The PDK used here is IHP SG13G2 with a modified .lib file: the timing, capacitance and power values were changed, while the .lef, .gds and wire RC files are unchanged. All results below are for the modified .lib, and differ from what the original PDK gives.

### config.mk
export PLATFORM = ihp-sg13g2
export DESIGN_NAME = seq_divider
export DESIGN_NICKNAME = d
export VERILOG_FILES = /design/src/rtl/seq_divider.sv
export SDC_FILE = /design/constraint.sdc
export NUM_CORES = 1
export LEC_CHECK = 0
export BUFFER_PORTS_ARGS = -buffer_cell sg13g2_buf_2
export CORE_AREA = 20 20 83 86
export CTS_CLUSTER_SIZE = 8
export DETAILED_ROUTE_END_ITERATION = 10
export DIE_AREA = 0 0 103 106
export GPL_ROUTABILITY_DRIVEN = 0
export HOLD_SLACK_MARGIN = 0.12
export LIB_FILES = /design/modified/sg13g2_stdcell_typ_1p20V_25C.lib
export PLACE_DENSITY = 0.79
export SYNTH_ARGS = -nofsm -noshare
export SYNTH_HDL_FRONTEND = slang
export SYNTH_SLANG_ARGS = --single-unit
### constraint.sdc
create_clock -name clk -period 1.48 [get_ports clk]
set_clock_uncertainty 0.2 [all_clocks]
set_input_delay 0 -clock clk [delete_from_list [all_inputs] [get_ports clk]]
set_output_delay 0 -clock clk [all_outputs]
set_load 0.01 [all_outputs]
### src/rtl/seq_divider.sv
// ----------------------------------------------------------------------------
// seq_divider
//   Multi-cycle unsigned restoring divider, one quotient bit per clock.
//   Sits beside the ALU as the iterative divide unit of the CPU datapath.
//
//   A launch seen while idle latches the operands and runs WIDTH shift/subtract
//   iterations (busy high for exactly WIDTH cycles). A zero divisor is resolved
//   in the launch cycle: quotient = all ones, remainder = dividend, and
//   div_by_zero is raised. Results hold until the next accepted launch or reset.
//
//   Optional feature (macro DIVIDER_DONE_PULSE_EN): adds a registered one-cycle
//   'done' pulse in the cycle after a result becomes valid (normal completion
//   or immediate divide-by-zero completion).
//
// Parameters:
//   WIDTH        operand / result width (>= 2)
//
// Ports:
//   clk          clock, rising-edge
//   reset        synchronous active-high reset, priority over launch
//   launch       start request, honoured only while busy = 0
//   dividend     unsigned dividend, sampled on the accepted launch edge
//   divisor      unsigned divisor, sampled on the accepted launch edge
//   busy         high while iterating
//   div_by_zero  last accepted launch had divisor == 0
//   quotient     result quotient, valid while busy = 0
//   remainder    result remainder, valid while busy = 0
//   done         (DIVIDER_DONE_PULSE_EN only) one-cycle completion pulse
// ----------------------------------------------------------------------------
module seq_divider #(
    parameter int unsigned WIDTH = 4
) (
    input  logic             clk,
    input  logic             reset,
    input  logic             launch,
    input  logic [WIDTH-1:0] dividend,
    input  logic [WIDTH-1:0] divisor,
    output logic             busy,
    output logic             div_by_zero,
    output logic [WIDTH-1:0] quotient,
    output logic [WIDTH-1:0] remainder
`ifdef DIVIDER_DONE_PULSE_EN
    ,
    output logic             done
`endif
);

    // Iteration counter only needs to reach WIDTH-1.
    localparam int unsigned CNT_W = (WIDTH > 2) ? $clog2(WIDTH) : 1;
    localparam int unsigned EXT_W = WIDTH + 1;

    typedef enum logic [0:0] {
        IDLE = 1'b0,
        RUN  = 1'b1
    } state_t;

    state_t               state_q, state_d;
    logic [WIDTH-1:0]     quo_q, quo_d;
    logic [WIDTH-1:0]     rem_q, rem_d;
    logic [WIDTH-1:0]     dvsr_q, dvsr_d;
    logic [CNT_W-1:0]     cnt_q, cnt_d;
    logic                 dbz_q, dbz_d;
    logic                 busy_q, busy_d;

    logic [EXT_W-1:0]     shifted;
    logic [EXT_W-1:0]     trial;
    logic                 fits;
    logic                 last_iter;

    // Trial subtraction on the shifted partial remainder. Because the partial
    // remainder is always below the divisor, the shifted value is below twice
    // the divisor, so the MSB of the WIDTH+1-bit difference is a clean borrow.
    always_comb begin
        shifted   = {rem_q, quo_q[WIDTH-1]};
        trial     = shifted - {1'b0, dvsr_q};
        fits      = ~trial[EXT_W-1];
        last_iter = (cnt_q == CNT_W'(WIDTH - 1));
    end

    // State and datapath registers.
    always_ff @(posedge clk) begin
        if (reset) begin
            state_q <= IDLE;
            quo_q   <= '0;
            rem_q   <= '0;
            dvsr_q  <= '0;
            cnt_q   <= '0;
            dbz_q   <= 1'b0;
            busy_q  <= 1'b0;
        end else begin
            state_q <= state_d;
            quo_q   <= quo_d;
            rem_q   <= rem_d;
            dvsr_q  <= dvsr_d;
            cnt_q   <= cnt_d;
            dbz_q   <= dbz_d;
            busy_q  <= busy_d;
        end
    end

    // Next-state and datapath update.
    always_comb begin
        state_d = state_q;
        quo_d   = quo_q;
        rem_d   = rem_q;
        dvsr_d  = dvsr_q;
        cnt_d   = cnt_q;
        dbz_d   = dbz_q;
        busy_d  = busy_q;

        unique case (state_q)
            IDLE: begin
                if (launch) begin
                    if (divisor == '0) begin
                        // Resolved immediately; no iterations.
                        dbz_d = 1'b1;
                        quo_d = '1;
                        rem_d = dividend;
                    end else begin
                        dbz_d   = 1'b0;
                        quo_d   = dividend;
                        rem_d   = '0;
                        dvsr_d  = divisor;
                        cnt_d   = '0;
                        busy_d  = 1'b1;
                        state_d = RUN;
                    end
                end
            end

            RUN: begin
                // Shift {remainder, quotient} left; new quotient LSB is the
                // outcome of the trial subtraction.
                quo_d = {quo_q[WIDTH-2:0], fits};
                rem_d = fits ? trial[WIDTH-1:0] : shifted[WIDTH-1:0];
                if (last_iter) begin
                    cnt_d   = '0;
                    busy_d  = 1'b0;
                    state_d = IDLE;
                end else begin
                    cnt_d = cnt_q + CNT_W'(1);
                end
            end

            default: begin
                state_d = IDLE;
                busy_d  = 1'b0;
                cnt_d   = '0;
            end
        endcase
    end

`ifdef DIVIDER_DONE_PULSE_EN
    // Pulse follows the edge at which a result becomes valid.
    always_ff @(posedge clk) begin
        if (reset) begin
            done <= 1'b0;
        end else begin
            done <= ((state_q == RUN) && last_iter) ||
                    ((state_q == IDLE) && launch && (divisor == '0));
        end
    end
`endif

    assign busy        = busy_q;
    assign div_by_zero = dbz_q;
    assign quotient    = quo_q;
    assign remainder   = rem_q;

endmodule

### ihp-sg13g2_excerpts/config.mk
# Some lines of ihp-sg13g2/config.mk
# The design's config.mk overrides what is set with ?=.
export DONT_USE_CELLS += \
sg13g2_lgcp_1 \
sg13g2_sighold \
sg13g2_slgcp_1 \
sg13g2_dfrbp_2
export IO_PLACER_V ?= Metal2
export IO_PLACER_H ?= Metal3
export CORE_MARGIN ?= 17.5
export PLACE_DENSITY ?= 0.65
export MIN_ROUTING_LAYER    ?= Metal2
export MAX_ROUTING_LAYER    ?= Metal5
### ihp-sg13g2_excerpts/tech.lef
# Some lines of ihp-sg13g2/lef/sg13g2_tech.lef
LAYER Metal1
  TYPE ROUTING ;
  DIRECTION HORIZONTAL ;
  PITCH 0.42 ;
  WIDTH 0.16 ;
END Metal1
LAYER Metal2
  TYPE ROUTING ;
  DIRECTION VERTICAL ;
  PITCH 0.48 ;
  WIDTH 0.20 ;
END Metal2
LAYER Metal3
  TYPE ROUTING ;
  DIRECTION HORIZONTAL ;
  PITCH 0.42 ;
  WIDTH 0.20 ;
END Metal3
LAYER Metal4
  TYPE ROUTING ;
  DIRECTION VERTICAL ;
  PITCH 0.48 ;
  WIDTH 0.20 ;
END Metal4
LAYER Metal5
  TYPE ROUTING ;
  DIRECTION HORIZONTAL ;
  PITCH 0.42 ;
  WIDTH 0.20 ;
END Metal5
# Some lines of ihp-sg13g2/lef/sg13g2_stdcell.lef
SITE CoreSite
  CLASS CORE ;
  SIZE 0.48 BY 3.78 ;
END CoreSite
### ihp-sg13g2_excerpts/setRC.tcl
# Some lines of ihp-sg13g2/setRC.tcl
# kohm/um and pF/um, for estimates until the routed wires are extracted.
set_layer_rc -layer Metal2 -resistance 2.53519E-03 -capacitance 1.69121E-04
set_layer_rc -layer Metal3 -resistance 1.54329E-03 -capacitance 1.82832E-04
set_layer_rc -layer Metal4 -resistance 6.31424E-04 -capacitance 1.66454E-04
set_layer_rc -layer Metal5 -resistance 6.84051E-04 -capacitance 8.57431E-05
set_wire_rc -signal -resistance 2.07259E-03 -capacitance 1.73072E-04
set_wire_rc -clock -resistance 2.48603E-03 -capacitance 1.44812E-04
### ihp-sg13g2_excerpts/modified/cells.lib
/* Modified .lib (not the original IHP SG13G2 values) */
/* An excerpt, not the whole library; the values are the modified ones that the flow read. It holds,
   for a selection of cell families, the type with the most total area after synthesis (run 1). It
   also covers part of the worst setup path after layout (run 1). Delay tables are given for some
   arcs of that path, cut to the rows and columns near its slews and loads. Where several tables fit
   an arc's edges, the slowest sets its delay; tables that set no delay on this path are left out.
   The other tables are samples, cut to their first index points. Everything else is left out. */
/* /design/modified/sg13g2_stdcell_typ_1p20V_25C.lib (modified) */
library (sg13g2_stdcell_typ_1p20V_25C) {
  delay_model : table_lookup;
  capacitive_load_unit (1,pf);
  leakage_power_unit : "1pW";
  time_unit : "1ns";
  voltage_unit : "1V";
  nom_voltage : 1.2;
  power_lut_template (POWER_7x7ds1) {
    variable_1 : input_transition_time;
    variable_2 : total_output_net_capacitance;
  }
  lu_table_template (TIMING_DELAY_7x7ds1) {
    variable_1 : input_net_transition;
    variable_2 : total_output_net_capacitance;
  }
  power_lut_template (passive_POWER_7x1ds1) {
    variable_1 : input_transition_time;
  }
  cell (sg13g2_a21oi_1) {
    area : 9.072;
    cell_leakage_power : 178.584;
    pin (Y) {
      direction : "output";
      function : "!((A1*A2)+B1)";
      internal_power () {
        related_pin : "B1";
        rise_power (POWER_7x7ds1) {
          index_1 ("0.0186, 0.0966, 0.174");
          index_2 ("0.001, 0.0234");
          values ( \
            "0.00381427, 0.0045753", \
            "0.00371317, 0.00415202", \
            "0.00397509, 0.00402182" \
          );
        }
      }
    }
    pin (A1) {
      direction : "input";
      capacitance : 0.00283308;
      rise_capacitance : 0.00280676;
      fall_capacitance : 0.0028594;
    }
    pin (A2) {
      direction : "input";
      capacitance : 0.00286652;
      rise_capacitance : 0.00291007;
      fall_capacitance : 0.00282297;
    }
    pin (B1) {
      direction : "input";
      capacitance : 0.00270559;
      rise_capacitance : 0.00277187;
      fall_capacitance : 0.00263932;
    }
  }
  cell (sg13g2_a221oi_1) {
    area : 14.5152;
    pin (Y) {
      direction : "output";
      function : "!((A1*A2)+(B1*B2)+C1)";
      timing () {
        related_pin : "A2";
        timing_sense : negative_unate;
        timing_type : combinational;
        when : "(A1 * B1 * !B2 * !C1)";
        cell_rise (TIMING_DELAY_7x7ds1) {
          index_1 ("0.0186, 0.0966");
          index_2 ("0.001, 0.0234");
          values ( \
            "0.0806623, 0.21643", \
            "0.101244, 0.237866" \
          );
        }
      }
    }
    pin (A1) {
      direction : "input";
      capacitance : 0.00278856;
      rise_capacitance : 0.00276477;
      fall_capacitance : 0.00281234;
    }
    pin (A2) {
      direction : "input";
      capacitance : 0.00282232;
      rise_capacitance : 0.00286771;
      fall_capacitance : 0.00277694;
    }
    pin (B1) {
      direction : "input";
      capacitance : 0.00274906;
      rise_capacitance : 0.00274124;
      fall_capacitance : 0.00275688;
    }
    pin (B2) {
      direction : "input";
      capacitance : 0.00283935;
      rise_capacitance : 0.00290013;
      fall_capacitance : 0.00277858;
    }
    pin (C1) {
      direction : "input";
      capacitance : 0.00268455;
      rise_capacitance : 0.00275737;
      fall_capacitance : 0.00261172;
    }
  }
  cell (sg13g2_and3_1) {
    area : 12.7008;
    pin (X) {
      direction : "output";
      function : "(A*B*C)";
      timing () {
        related_pin : "B";
        timing_sense : positive_unate;
        timing_type : combinational;
        cell_rise (TIMING_DELAY_7x7ds1) {
          index_1 ("0.0966, 0.174");
          index_2 ("0.001, 0.0234");
          values ( \
            "0.151844, 0.240984", \
            "0.178491, 0.269579" \
          );
        }
      }
    }
    pin (A) {
      direction : "input";
      capacitance : 0.00248501;
      rise_capacitance : 0.00247803;
      fall_capacitance : 0.00249197;
    }
    pin (B) {
      direction : "input";
      capacitance : 0.00246412;
      rise_capacitance : 0.0025054;
      fall_capacitance : 0.00242284;
    }
    pin (C) {
      direction : "input";
      capacitance : 0.00247203;
      rise_capacitance : 0.00252508;
      fall_capacitance : 0.00241898;
    }
  }
  cell (sg13g2_and4_1) {
    area : 14.5152;
    cell_leakage_power : 185.329;
    pin (X) {
      direction : "output";
      function : "(A*B*C*D)";
    }
    pin (A) {
      direction : "input";
      capacitance : 0.00232237;
      rise_capacitance : 0.00230927;
      fall_capacitance : 0.00233548;
    }
    pin (B) {
      direction : "input";
      capacitance : 0.00244587;
      rise_capacitance : 0.00247965;
      fall_capacitance : 0.00241208;
    }
    pin (C) {
      direction : "input";
      capacitance : 0.00244137;
      rise_capacitance : 0.00248427;
      fall_capacitance : 0.00239846;
    }
    pin (D) {
      direction : "input";
      capacitance : 0.00244917;
      rise_capacitance : 0.00250132;
      fall_capacitance : 0.002397;
    }
  }
  cell (sg13g2_buf_2) {
    area : 9.072;
    cell_leakage_power : 172.468;
    pin (X) {
      direction : "output";
      function : "A";
    }
    pin (A) {
      direction : "input";
      capacitance : 0.00183348;
      rise_capacitance : 0.0018641;
      fall_capacitance : 0.00180286;
    }
  }
  cell (sg13g2_dfrbpq_1) {
    area : 48.9888;
    cell_leakage_power : 439.044;
    pin (Q) {
      direction : "output";
      function : "IQ";
      timing () {
        related_pin : "CLK";
        timing_sense : non_unate;
        timing_type : rising_edge;
        cell_fall (TIMING_DELAY_7x7ds1) {
          index_1 ("0.0186, 0.0966");
          index_2 ("0.001, 0.0234, 0.039");
          values ( \
            "0.145028, 0.196571, 0.229107", \
            "0.18038, 0.232042, 0.264707" \
          );
        }
      }
    }
    pin (CLK) {
      direction : "input";
      capacitance : 0.00271429;
      rise_capacitance : 0.00290996;
      fall_capacitance : 0.002486;
      internal_power () {
        rise_power (passive_POWER_7x1ds1) {
          index_1 ("0.0186, 0.0966, 0.174");
          values ( \
            "0.0143608, 0.0138587, 0.013893" \
          );
        }
      }
    }
    pin (D) {
      direction : "input";
      capacitance : 0.00139123;
      rise_capacitance : 0.00138134;
      fall_capacitance : 0.00140113;
    }
    pin (RESET_B) {
      direction : "input";
      capacitance : 0.00498493;
      rise_capacitance : 0.00499466;
      fall_capacitance : 0.00497681;
    }
    ff (IQ,IQN) {
      clear : "RESET_B'";
      clocked_on : "CLK";
      next_state : "D";
    }
  }
  cell (sg13g2_dlygate4sd3_1) {
    area : 16.3296;
    pin (X) {
      direction : "output";
      function : "A";
      timing () {
        related_pin : "A";
        timing_sense : positive_unate;
        timing_type : combinational;
        cell_rise (TIMING_DELAY_7x7ds1) {
          index_1 ("0.0186, 0.0966");
          index_2 ("0.001, 0.0234");
          values ( \
            "0.227734, 0.27915", \
            "0.254542, 0.305983" \
          );
        }
      }
    }
    pin (A) {
      direction : "input";
      capacitance : 0.00105123;
      rise_capacitance : 0.00103821;
      fall_capacitance : 0.00106424;
    }
  }
  cell (sg13g2_inv_1) {
    area : 5.4432;
    cell_leakage_power : 92.6147;
    pin (Y) {
      direction : "output";
      function : "!(A)";
      timing () {
        related_pin : "A";
        timing_sense : negative_unate;
        timing_type : combinational;
        cell_rise (TIMING_DELAY_7x7ds1) {
          index_1 ("0.0186, 0.0966, 0.174");
          index_2 ("0.001, 0.0234, 0.039");
          values ( \
            "0.0141896, 0.0585789, 0.0884145", \
            "0.027485, 0.0878915, 0.118916", \
            "0.0341269, 0.111111, 0.145754" \
          );
        }
      }
    }
    pin (A) {
      direction : "input";
      capacitance : 0.00243733;
      rise_capacitance : 0.00248132;
      fall_capacitance : 0.00239335;
    }
  }
  cell (sg13g2_mux2_1) {
    area : 18.144;
    cell_leakage_power : 384.289;
    pin (X) {
      direction : "output";
      function : "(!S*A0)+(S*A1)";
      timing () {
        related_pin : "S";
        timing_sense : negative_unate;
        timing_type : combinational;
        when : "(A0 * !A1)";
        cell_fall (TIMING_DELAY_7x7ds1) {
          index_1 ("0.0186, 0.0966");
          index_2 ("0.001, 0.0234");
          values ( \
            "0.144151, 0.212871", \
            "0.178872, 0.247517" \
          );
        }
      }
    }
    pin (A0) {
      direction : "input";
      capacitance : 0.0020298;
      rise_capacitance : 0.0020608;
      fall_capacitance : 0.0019988;
    }
    pin (A1) {
      direction : "input";
      capacitance : 0.00210577;
      rise_capacitance : 0.00213664;
      fall_capacitance : 0.00207489;
    }
    pin (S) {
      direction : "input";
      capacitance : 0.00368673;
      rise_capacitance : 0.00372051;
      fall_capacitance : 0.00365294;
    }
  }
  cell (sg13g2_nand2_1) {
    area : 7.2576;
    cell_leakage_power : 75.5584;
    pin (Y) {
      direction : "output";
      function : "!(A*B)";
      timing () {
        related_pin : "A";
        timing_sense : negative_unate;
        timing_type : combinational;
        cell_rise (TIMING_DELAY_7x7ds1) {
          index_1 ("0.0186, 0.0966");
          index_2 ("0.001, 0.0234, 0.039");
          values ( \
            "0.0149939, 0.0573278, 0.0858634", \
            "0.0288457, 0.0854786, 0.115032" \
          );
        }
      }
      internal_power () {
        related_pin : "B";
        rise_power (POWER_7x7ds1) {
          index_1 ("0.0186, 0.0966");
          index_2 ("0.001, 0.0234, 0.039");
          values ( \
            "0.0036253, 0.0038995, 0.00385363", \
            "0.00334178, 0.00364651, 0.00365617" \
          );
        }
      }
    }
    pin (A) {
      direction : "input";
      capacitance : 0.00207787;
      rise_capacitance : 0.0021079;
      fall_capacitance : 0.00204784;
    }
    pin (B) {
      direction : "input";
      capacitance : 0.00214425;
      rise_capacitance : 0.00222914;
      fall_capacitance : 0.00205934;
    }
  }
  cell (sg13g2_nor2_1) {
    area : 7.2576;
    cell_leakage_power : 119.41;
    pin (Y) {
      direction : "output";
      function : "!(A+B)";
    }
    pin (A) {
      direction : "input";
      capacitance : 0.00234132;
      rise_capacitance : 0.00231938;
      fall_capacitance : 0.00236327;
    }
    pin (B) {
      direction : "input";
      capacitance : 0.00224768;
      rise_capacitance : 0.00230443;
      fall_capacitance : 0.00219091;
    }
  }
  cell (sg13g2_nor2b_2) {
    area : 12.7008;
    pin (Y) {
      direction : "output";
      function : "!(A+!B_N)";
      timing () {
        related_pin : "B_N";
        timing_sense : positive_unate;
        timing_type : combinational;
        cell_fall (TIMING_DELAY_7x7ds1) {
          index_1 ("0.0186, 0.0966, 0.174");
          index_2 ("0.001, 0.0468, 0.078");
          values ( \
            "0.0490347, 0.0908439, 0.116134", \
            "0.074788, 0.117332, 0.14267", \
            "0.0920374, 0.135558, 0.16096" \
          );
        }
      }
    }
    pin (A) {
      direction : "input";
      capacitance : 0.00436717;
      rise_capacitance : 0.00448754;
      fall_capacitance : 0.0042468;
    }
    pin (B_N) {
      direction : "input";
      capacitance : 0.00206396;
      rise_capacitance : 0.00209827;
      fall_capacitance : 0.00202966;
    }
  }
  cell (sg13g2_o21ai_1) {
    area : 9.072;
    cell_leakage_power : 160.833;
    pin (Y) {
      direction : "output";
      function : "!((A1+A2)*B1)";
      timing () {
        related_pin : "A1";
        timing_sense : negative_unate;
        timing_type : combinational;
        cell_rise (TIMING_DELAY_7x7ds1) {
          index_1 ("0.0186, 0.0966, 0.174");
          index_2 ("0.001, 0.0234");
          values ( \
            "0.0427786, 0.143121", \
            "0.0610229, 0.16386", \
            "0.0728858, 0.18161" \
          );
        }
      }
    }
    pin (A1) {
      direction : "input";
      capacitance : 0.00300068;
      rise_capacitance : 0.00308312;
      fall_capacitance : 0.00291824;
    }
    pin (A2) {
      direction : "input";
      capacitance : 0.00297313;
      rise_capacitance : 0.00313951;
      fall_capacitance : 0.00280676;
    }
    pin (B1) {
      direction : "input";
      capacitance : 0.00285657;
      rise_capacitance : 0.00293666;
      fall_capacitance : 0.00277648;
    }
  }
  cell (sg13g2_or3_1) {
    area : 12.7008;
    cell_leakage_power : 174.35;
    pin (X) {
      direction : "output";
      function : "(A+B+C)";
      timing () {
        related_pin : "A";
        timing_sense : positive_unate;
        timing_type : combinational;
        cell_rise (TIMING_DELAY_7x7ds1) {
          index_1 ("0.0186, 0.0966, 0.174");
          index_2 ("0.001, 0.0234, 0.039");
          values ( \
            "0.0697209, 0.142773, 0.18998", \
            "0.113877, 0.187355, 0.234519", \
            "0.143898, 0.218555, 0.265678" \
          );
        }
      }
    }
    pin (A) {
      direction : "input";
      capacitance : 0.0018419;
      rise_capacitance : 0.00184942;
      fall_capacitance : 0.0018344;
    }
    pin (B) {
      direction : "input";
      capacitance : 0.00179462;
      rise_capacitance : 0.00182071;
      fall_capacitance : 0.00176852;
    }
    pin (C) {
      direction : "input";
      capacitance : 0.00170619;
      rise_capacitance : 0.00177457;
      fall_capacitance : 0.00163781;
    }
  }
  cell (sg13g2_tiehi) {
    area : 7.2576;
    cell_leakage_power : 84.1958;
    pin (L_HI) {
      direction : "output";
      function : "1";
    }
  }
  cell (sg13g2_xnor2_1) {
    area : 14.5152;
    cell_leakage_power : 220.087;
    pin (Y) {
      direction : "output";
      function : "!(A^B)";
      timing () {
        related_pin : "A";
        timing_sense : non_unate;
        timing_type : combinational;
        cell_rise (TIMING_DELAY_7x7ds1) {
          index_1 ("0.0186, 0.0966, 0.174");
          index_2 ("0.001, 0.0234");
          values ( \
            "0.0473246, 0.162181", \
            "0.0712859, 0.190167", \
            "0.0861711, 0.214339" \
          );
        }
      }
    }
    pin (A) {
      direction : "input";
      capacitance : 0.00393525;
      rise_capacitance : 0.00395849;
      fall_capacitance : 0.00391202;
    }
    pin (B) {
      direction : "input";
      capacitance : 0.00356182;
      rise_capacitance : 0.00357673;
      fall_capacitance : 0.00354691;
    }
  }
}
# results with the modified .lib
### Use of the excerpt's cells after synthesis (run 1)

Instances and area:

| cell | number | total area (um^2) |
|---|---|---|
| dfrbpq_1 | 17 | 832.8 |
| a21oi_1 | 13 | 117.9 |
| a221oi_1 | 8 | 116.1 |
| nand2_1 | 15 | 108.9 |
| nor2_1 | 13 | 94.3 |
| o21ai_1 | 9 | 81.6 |
| xnor2_1 | 3 | 43.5 |
| inv_1 | 7 | 38.1 |
| buf_2 | 4 | 36.3 |
| and4_1 | 2 | 29.0 |
| or3_1 | 2 | 25.4 |
| mux2_1 | 1 | 18.1 |
| and3_1 | 1 | 12.7 |
| nor2b_2 | 1 | 12.7 |
| tiehi | 1 | 7.3 |
| other types (15) | 29 | 306.5 |
| all cells | 126 | 1881.4 |

### Slew, load and delay along the final worst setup path (run 1)

With extracted wires. A load is pins plus wire; the timer also models wire resistance, so a delay can differ from the table's value at that load.

| launch | value |
|---|---|
| path type | reg-to-reg |
| launch clock arrival | 0.1141 ns |

Arc by arc:

| cell | pins | edges | input wire delay (ns) | input slew (ns) | load capacitance (pF) | arc delay (ns) | output arrival (ns) |
|---|---|---|---|---|---|---|---|
| dfrbpq_1 | CLK -> Q | rise -> fall | 0.0000 | 0.0352 | 0.0130 | 0.1801 | 0.2942 |
| nor2b_2 | B_N -> Y | fall -> fall | 0.0000 | 0.0451 | 0.0149 | 0.0706 | 0.3648 |
| o21ai_1 | A1 -> Y | fall -> rise | 0.0001 | 0.0278 | 0.0125 | 0.0965 | 0.4613 |
| and3_1 | B -> X | rise -> rise | 0.0001 | 0.0976 | 0.0028 | 0.1593 | 0.6207 |
| or3_1 | A -> X | rise -> rise | 0.0000 | 0.0373 | 0.0052 | 0.0939 | 0.7146 |
| mux2_1 | S -> X | rise -> fall | 0.0000 | 0.0352 | 0.0074 | 0.1711 | 0.8857 |
| a221oi_1 | A2 -> Y | fall -> rise | 0.0001 | 0.0477 | 0.0028 | 0.0995 | 0.9853 |
| dlygate4sd3_1 | A -> X | rise -> rise | 0.0000 | 0.0714 | 0.0027 | 0.2498 | 1.2351 |

| end of the path | value |
|---|---|
| data arrival time | 1.2351 ns |
| data required time | 1.2941 ns |
| slack | 0.0590 ns |

# results with the modified .lib
==> impl_metrics.toml, run 1 <==
[routing]
wirelength_um = 4868
wl_metal3_um = 1883
metal2_length_um = 2537
drt_iter0_drc = 109
ant_nets = 0
drc = 0
wl_metal4_um = 430
wire_per_inst_um = 22.54
drtPass1Iterations = 4
vias = 1248
via_per_inst = 5.778

[cts]
numCtsBuffers = 5
htree_levels = 2
cts_tree = "built"
clockBufferDepth = 2
clk_pin_slew_ns = 0.04
root_buffer = "buf_2"
clock-sinks = 17
clkLatencyLatePin_ns = 0.12

[yosys]
syn_area_mm2 = 0.001882
netlist_instances = 126
ys_seq_elements = 17
ys_warn_count = 1
synth.avg_cell_area_um2 = 14.93
synth_cell_types = 30
yosysSeqAreaShare_pct = 44.27

[global_routing]
metal3_usage_pct = 9.085
antenna_found_initial = 0
grt_usage_pct = 6.367
grt_pass1_wl_um = 7466
gr-total-overflow = 0
grt_pass1_vias = 1216
grt_most_used_layer = "Metal2"
metal4_usage_pct = 0.4598
use_metal2_pct = 17.24
grt_max_degree = 9

[placement]
dpl_cell_area_mm2 = 0.002157
io_buffer_count = 20
placed_cells = 161
dp_hpwl_um = 2911

[floorplanning]
core_area_mm2 = 0.003774
die_w_um = 103
initial_utilization_pct = 49.86
ioPinCount = 21
rows = 16
tap_cells = 0
fp.dieArea_mm2 = 0.01092
die_h_um = 106

[timing]
fin_crit_ns = 1.421
fmax_ghz = 0.7037
worst_slew_pin_slew_ns = 0.1921
drv_slew = 0
relSlewSlack_pct = 92.34
fin_crit_sh_pct = 96.01
hold_slack_ns = 0.1310
drv_fanout = 0
hold_viol_final = 0
setup_viol = 0

[worst_setup_path]
worst_setup_path_end_kind = "flip-flop"
arrival_ns = 1.24
cpMaxStageDelayCell = "dlygate4sd3_1"
required_ns = 1.29
cp_cell_sequence = "nor2b_2, o21ai_1, and3_1, or3_1, mux2_1, a221oi_1, dlygate4sd3_1"
crit_buf_inv = 1
path_class = "reg -> reg"
slowest_delay_ns = 0.25
cp-start-kind = "flip-flop"
critPathTopFamily = "simple AND/OR/NAND/NOR gates"
crit_fanout = 4

[layout]
layout.cells.non_filler = 216
final_nets = 226
post_route_cells_drive_above_1_share_pct = 16.20
antenna_cells = 0
regArea_um2 = 836.4
utilization_pct = 79.38
multi_input_area_um2 = 916.3
nFillCells = 159
syn_to_final_growth_pct = 59.21
fin_area_mm2 = 0.002996

[flow_run]
max-cap-violations = 0

[power]
p_leak_uw = 0.08987
peakVddDrop_v = 0.005565
powerDensity_mw_per_mm2 = 525.2

[min_path]
min_path_type = "reg -> out"

[outcome]
status = "finished clean"
-- cell families after synthesis --
logic type             share of synthesized area (%)
AND/OR/NAND/NOR                                24.50
other                                         0.3858
AO/OA/AOI/OAI                                  19.76
multiplexers                                  0.9644
XOR/XNOR                                       3.086
flip-flops                                     44.27
buffers and inverters                          7.040
-- registers in the layout, summed over array words and instances (netlist names) --
signal and cells:
state_q 1, cnt_q 2, div_by_zero 1, busy 1, remainder 4, dvsr_q 4, quotient 4
-- cell usage in the layout, fill, tap and decap left out --
| cell | netlist | layout |
|---|---|---|
| a21o_1 | 1 | 1 |
| nor2_2 | 0 | 1 |
| or3_1 | 2 | 2 |
| inv_4 | 1 | 1 |
| dfrbpq_2 | 0 | 2 |
| nand3b_1 | 1 | 1 |
| a22oi_1 | 4 | 4 |
| a21oi_1 | 13 | 13 |
| mux2_1 | 1 | 1 |
| nand2_1 | 15 | 15 |
| nand2b_1 | 3 | 3 |
| xor2_1 | 1 | 1 |
| and4_1 | 2 | 2 |
| a221oi_1 | 8 | 8 |
| inv_8 | 1 | 1 |
| dlygate4sd3_1 | 0 | 43 |
| nor2b_1 | 5 | 4 |
| and3_1 | 1 | 1 |
| o21ai_1 | 9 | 9 |
| dlygate4sd2_1 | 0 | 1 |
| xnor2_1 | 3 | 3 |
| nor4_1 | 2 | 2 |
| nor2_1 | 13 | 12 |
| inv_1 | 7 | 7 |
| and2_1 | 2 | 2 |
| buf_2 | 4 | 25 |
| nand4_1 | 1 | 1 |
| or4_1 | 1 | 1 |
| buf_1 | 2 | 9 |
| dfrbpq_1 | 17 | 15 |
| nor2b_2 | 1 | 2 |
| tiehi | 1 | 17 |
| nand3_1 | 3 | 3 |
| buf_4 | 1 | 3 |
-- metrics by stage --
stage	worst slack (ns)	total power (uW)	TNS, ns
after floorplan	0.3314	1018	0
after global placement	0.2850	1072	0
after detailed placement	0.2436	1079	0
after CTS	0.01697	1563	0
after global routing	-0.01402	1623	-0.01402
final	0.05898	1573	0
-- synth_stat cells --
master / count / share of area (%)
xor2_1: 1 / 0.77
a21oi_1: 13 / 6.3
dfrbpq_1: 17 / 44
nor2_1: 13 / 5.0
buf_2: 4 / 1.9
and3_1: 1 / 0.68
nand4_1: 1 / 0.58
nand3b_1: 1 / 0.68
xnor2_1: 3 / 2.3
inv_8: 1 / 0.96
buf_1: 2 / 0.77
a21o_1: 1 / 0.68
inv_4: 1 / 0.58
mux2_1: 1 / 0.96
inv_1: 7 / 2.0
and4_1: 2 / 1.5
nor4_1: 2 / 1.2
and2_1: 2 / 0.96
a221oi_1: 8 / 6.2
a22oi_1: 4 / 2.3
or4_1: 1 / 0.77
tiehi: 1 / 0.39
nand2b_1: 3 / 1.4
buf_4: 1 / 0.77
nor2b_2: 1 / 0.68
nand2_1: 15 / 5.8
nand3_1: 3 / 1.4
nor2b_1: 5 / 2.4
or3_1: 2 / 1.4
o21ai_1: 9 / 4.3
-- report_power, final --
group	switching [uW]	internal, uW
sequential	18.5	860
combinational	96.0	245
clock	109	245
-- per-layer routing --
| layer | share of wire (%) | up-vias |
|---|---|---|
| Metal1 | - | 615 |
| Metal2 | 52 | 557 |
| Metal3 | 39 | 74 |
| Metal4 | 8.8 | 2 |
| Metal5 | 0.35 | - |
-- cell type report --
type / count / share of cell area (%)
multi-input cells: 92 / 30.59
flip-flops and latches: 17 / 27.92
repair buffers: 73 / 32.16
clock buffers: 8 / 2.968
inverters: 9 / 2.241
tie cells: 17 / 4.119
-- worst paths after layout --
check | from | end | slack, ns | cells past startpoint
worst max-delay path | dvsr_q[0] | remainder[3] | 0.06 | 7
worst min-delay path | quotient[1] | quotient[1] | 0.13 | 1
worst max register to register | dvsr_q[0] | remainder[3] | 0.06 | 7
worst min register to register | remainder[1] | remainder[2] | 0.13 | 2
-- repair_timing --
item | in CTS | in global routing
resized for setup | 0 | 5
endpoints found under the hold margin | 17 | 0
hold buffers | 44 | 0
setup buffers | 0 | 3
setup endpoints to repair | 0 | 6
Note: power is estimated with default switching activity, not from simulation.
==> inputs of run 2 (changes only) <==
- CTS_BUF_LIST: default -> sg13g2_buf_2
# results with the modified .lib
==> impl_metrics.toml, run 2 (synthesis gave the netlist of run 1 again) <==
[outcome]
status = "finished clean"

[routing]
wirelength_um = 4732
via_per_inst = 5.861
drtPass1Iterations = 4
wl_metal3_um = 1820
drc = 0
vias = 1225
ant_nets = 0
metal2_length_um = 2577
drt_iter0_drc = 111
wire_per_inst_um = 22.64
wl_metal4_um = 334

[worst_setup_path]
r2r-start = "remainder[0]"
critPathMostFrequentCell = "dlygate4sd3_1"
cpMaxStageDelayCell = "dlygate4sd3_1"
required_ns = 1.29
arrival_ns = 1.25
worst_setup_path_end_kind = "flip-flop"
r2r_end = "remainder[3]"
crit_fanout = 3
slowest_delay_ns = 0.28
path_class = "in -> reg"
cp_cell_sequence = "dlygate4sd3_1, buf_2, or4_1, a21o_1, dlygate4sd3_1, a221oi_1, dlygate4sd3_1"
worst-r2r-setup-slack_ns = 0.07
cp-start-kind = "input port"
ff2ff_path_depth = 7

[timing]
drv_fanout = 0
fin_crit_ns = 1.447
relSlewSlack_pct = 92.59
setup_viol = 0
fmax_ghz = 0.6911
drv_slew = 0
worst_slew_pin_slew_ns = 0.1857
hold_viol_final = 0
fin_crit_sh_pct = 97.76

[cts]
htree_levels = 2
clock-sinks = 17
root_buffer = "buf_2"
clk_pin_slew_ns = 0.04
clkLatencyLatePin_ns = 0.11
cts_tree = "built"
clockBufferDepth = 2
numCtsBuffers = 5

[power]
p_total_uw = 1435
p_leak_uw = 0.09935
peakVddDrop_v = 0.006234
powerDensity_mw_per_mm2 = 499.1

[floorplanning]
initial_utilization_pct = 49.86
fp.dieArea_mm2 = 0.01092
core_area_mm2 = 0.003774
rows = 16
die_w_um = 103
die_h_um = 106
ioPinCount = 21
tap_cells = 0

[layout]
syn_to_final_growth_pct = 52.84
layout.cells.non_filler = 209
mostFrequentLayoutCells = "dlygate4sd3_1, buf_2, tiehi, nand2_1, dfrbpq_1"
post_route_cells_drive_above_1_share_pct = 14.35
utilization_pct = 76.20
nFillCells = 164
mostFrequentLayoutCell = "dlygate4sd3_1"
multi_input_area_um2 = 909.0
antenna_cells = 0
final_nets = 219
regArea_um2 = 836.4

[placement]
io_buffer_count = 20
placed_cells = 161
dp_hpwl_um = 2911

[min_path]
hold_path_end = "quotient[3]"
min_from = "quotient[3]"
min_path_type = "reg -> reg"
whs_path_depth = 2

[global_routing]
grt_usage_pct = 6.213
grt_pass1_wl_um = 7430
antenna_found_initial = 0
gr-total-overflow = 0
grt_max_degree = 9
grt_pass1_vias = 1220

[flow_run]
max-cap-violations = 0
[run 2: changes by cell type in the layout (fill, tap and decap cells not counted), moves of 3 or more]
cell,change
buf_1,-3
buf_4,-3
dlygate4sd3_1,-3
inv_1,+3
[run 2: through the flow]
| step | TNS (ns) | cell area (um^2) | hold slack, ns | setup WS (ns) |
|---|---|---|---|---|
| 3_5_place_dp | 0 | 2157 | -0.08533 | 0.2436 |
| 2_1_floorplan | 0 | 1998 | -0.1240 | 0.3314 |
| 5_1_grt | -0.004922 | 2876 | 0.1322 | -0.004922 |
| 4_1_cts | 0 | 2872 | 0.1211 | 0.01880 |
| 6_report | 0 | 2876 | 0.1211 | 0.03312 |
| 3_3_place_gp | 0 | 2157 | -0.08453 | 0.2850 |
[run 2: timing repair]
item	4_1_cts	5_1_grt
endpoints found under the hold margin	17	0
setup endpoints to repair	0	2
gates resized for setup	0	2
setup buffers	0	0
hold buffers	40	0
[run 2: power breakdown]
group | internal (uW) | switching (uW)
registers | 860 | 18.0
clock network | 126 | 107
logic | 230 | 94.4
total | 1220 | 220
[run 2: area by class of cell]
class / instances / share of cell area [%]
Multi-Input combinational cell: 92 / 31.61
Timing Repair Buffer: 66 / 30.54
Clock buffer: 5 / 1.577
Sequential cell: 17 / 29.09
Clock inverter: 3 / 0.5678
Inverter: 9 / 2.334
Tie cell: 17 / 4.290
[run 2: layer usage]
layer / GRT usage (%) / up-vias / share of wire (%)
Metal5: 0 / - / 0
Metal4: 0.5057 / 0 / 7.1
Metal3: 8.394 / 59 / 38
Metal2: 17.43 / 563 / 54
Metal1: - / 603 / -
[run 2: worst max path at each step]
stage	slack [ns]	from	endpoint
2_1_floorplan	0.33	remainder[0]	remainder[3]
3_3_place_gp	0.29	remainder[0]	remainder[3]
3_5_place_dp	0.24	dvsr_q[2]	remainder[0]
4_1_cts	0.02	remainder[0]	remainder[3]
5_1_grt	-0.005	divisor[0]	quotient[1]
6_report	0.03	divisor[0]	quotient[1]
[run 2: worst max-delay path: cells and delay by family]
family | cells | cell delay [ns]
and+or+nand+nor | 1 | 0.24
buffers and inverters | 4 | 0.82
AOI/OAI and AO/OA | 2 | 0.20
==> inputs of run 3 (changes only) <==
- SETUP_SLACK_MARGIN: default -> 0.15
# results with the modified .lib
==> impl_metrics.toml, run 3 (synthesis gave the netlist of run 1 again) <==
[routing]
wl_metal4_um = 427
wirelength_um = 4665
via_per_inst = 5.923
top_layer = "Metal4"
drc = 0
wire_per_inst_um = 22.54
metal2_length_um = 2401
ant_nets = 0
drtPass1Iterations = 5
drt_iter0_drc = 120
wl_metal3_um = 1836
vias = 1226

[timing]
final.setup.worst_slack_ns = 0.2031
drv_fanout = 0
setup_tns_ns = 0
hold_slack_ns = 0.1234
setup_viol = 0
fin_crit_ns = 1.277
fmax_ghz = 0.7831
relSlewSlack_pct = 93.74
drv_slew = 0
fin_crit_sh_pct = 86.28
worst_slew_pin_slew_ns = 0.1570
hold_viol_final = 0
grt_setup_unrepaired = "no"

[worst_setup_path]
ff2ff_path_depth = 5
required_ns = 1.29
r2r_end = "quotient[1]"
crit_fanout = 8
r2r-start = "state_q"
arrival_ns = 1.09
path_class = "reg -> reg"
worst-r2r-setup-slack_ns = 0.20
cp-start-kind = "flip-flop"
worst_setup_path_end_kind = "flip-flop"

[power]
peakVddDrop_v = 0.004288
powerDensity_mw_per_mm2 = 509.4
p_leak_uw = 0.1014

[floorplanning]
ioPinCount = 21
core_area_mm2 = 0.003774
tap_cells = 0
fp.dieArea_mm2 = 0.01092
initial_utilization_pct = 49.86
die_w_um = 103
die_h_um = 106
rows = 16

[placement]
dp_hpwl_um = 2911
io_buffer_count = 20
dpl_cell_area_mm2 = 0.002157
pre_cts_slack_ns = 0.2436

[layout]
utilization_pct = 74.76
mostFrequentLayoutCells = "dlygate4sd3_1, buf_2, tiehi, dfrbpq_1, nand2_1"
final_nets = 217
mostFrequentLayoutCell = "dlygate4sd3_1"
nFillCells = 174
antenna_cells = 0
fin_area_mm2 = 0.002821
syn_to_final_growth_pct = 49.95
post_route_cells_drive_above_1_share_pct = 15.46

[cts]
clk_pin_slew_ns = 0.04
clkLatencyLatePin_ns = 0.12
numCtsBuffers = 5
clock-sinks = 17
cts_tree = "built"
root_buffer = "buf_2"
clockBufferDepth = 2
htree_levels = 2

[global_routing]
grt_pass1_wl_um = 7372
grt_max_degree = 9
grt_usage_pct = 6.146
antenna_found_initial = 0
grt_pass1_vias = 1222
gr-total-overflow = 0

[min_path]
whs_path_depth = 4
min_path_type = "reg -> reg"
min_from = "quotient[2]"
hold_path_end = "quotient[3]"

[flow_run]
max-cap-violations = 0

[outcome]
status = "finished clean"
-- run 3: timing repair --
item | 4_1_cts | 5_1_grt
hold buffers | 37 | 0
setup buffers | 0 | 3
setup endpoints to repair | 0 | 5
gates resized for setup | 0 | 3
hold endpoints to repair | 17 | 0
-- run 3: metrics by stage --
stage | instances | total power [uW]
2_1_floorplan | 142 | 1018
3_3_place_gp | 161 | 1072
3_5_place_dp | 161 | 1079
4_1_cts | 206 | 1424
5_1_grt | 207 | 1484
6_report | 207 | 1437
-- run 3: how the worst max path moves through the flow --
stage,start,endpoint,slack [ns],depth (start not counted)
CTS,reset,quotient[1],0.18,6
global route,state_q,quotient[1],0.15,5
global placement,remainder[0],remainder[3],0.29,6
floorplan,remainder[0],remainder[3],0.33,6
finish,state_q,quotient[1],0.20,5
detailed placement,dvsr_q[2],remainder[0],0.24,6
-- run 3: cell type report --
cell class / count / area [um^2] / area share (%)
Clock inverter: 3 / 16.33 / 0.5788
Timing Repair Buffer: 64 / 821.9 / 29.13
Tie cell: 17 / 123.4 / 4.373
Clock buffer: 5 / 45.36 / 1.608
Multi-Input combinational cell: 92 / 912.6 / 32.35
Inverter: 9 / 67.13 / 2.379
Sequential cell: 17 / 834.6 / 29.58
-- run 3: critical path, stage by stage (launching register included) --
cell and delay [ns]:
dfrbpq_2 0.19, buf_2 0.07, a21o_1 0.09, dlygate4sd3_1 0.29, a221oi_1 0.09, dlygate4sd3_1 0.25
-- run 3: routing by layer --
metal | GRT usage [%] | vias up
Metal1 | - | 600
Metal3 | 8.427 | 73
Metal5 | 0 | -
Metal2 | 17.06 | 553
Metal4 | 0.5057 | 0
-- run 3: power breakdown --
| group | internal [uW] | switching, uW |
|---|---|---|
| logic | 232 | 95.5 |
| registers | 859 | 18.1 |
| clock network | 125 | 107 |
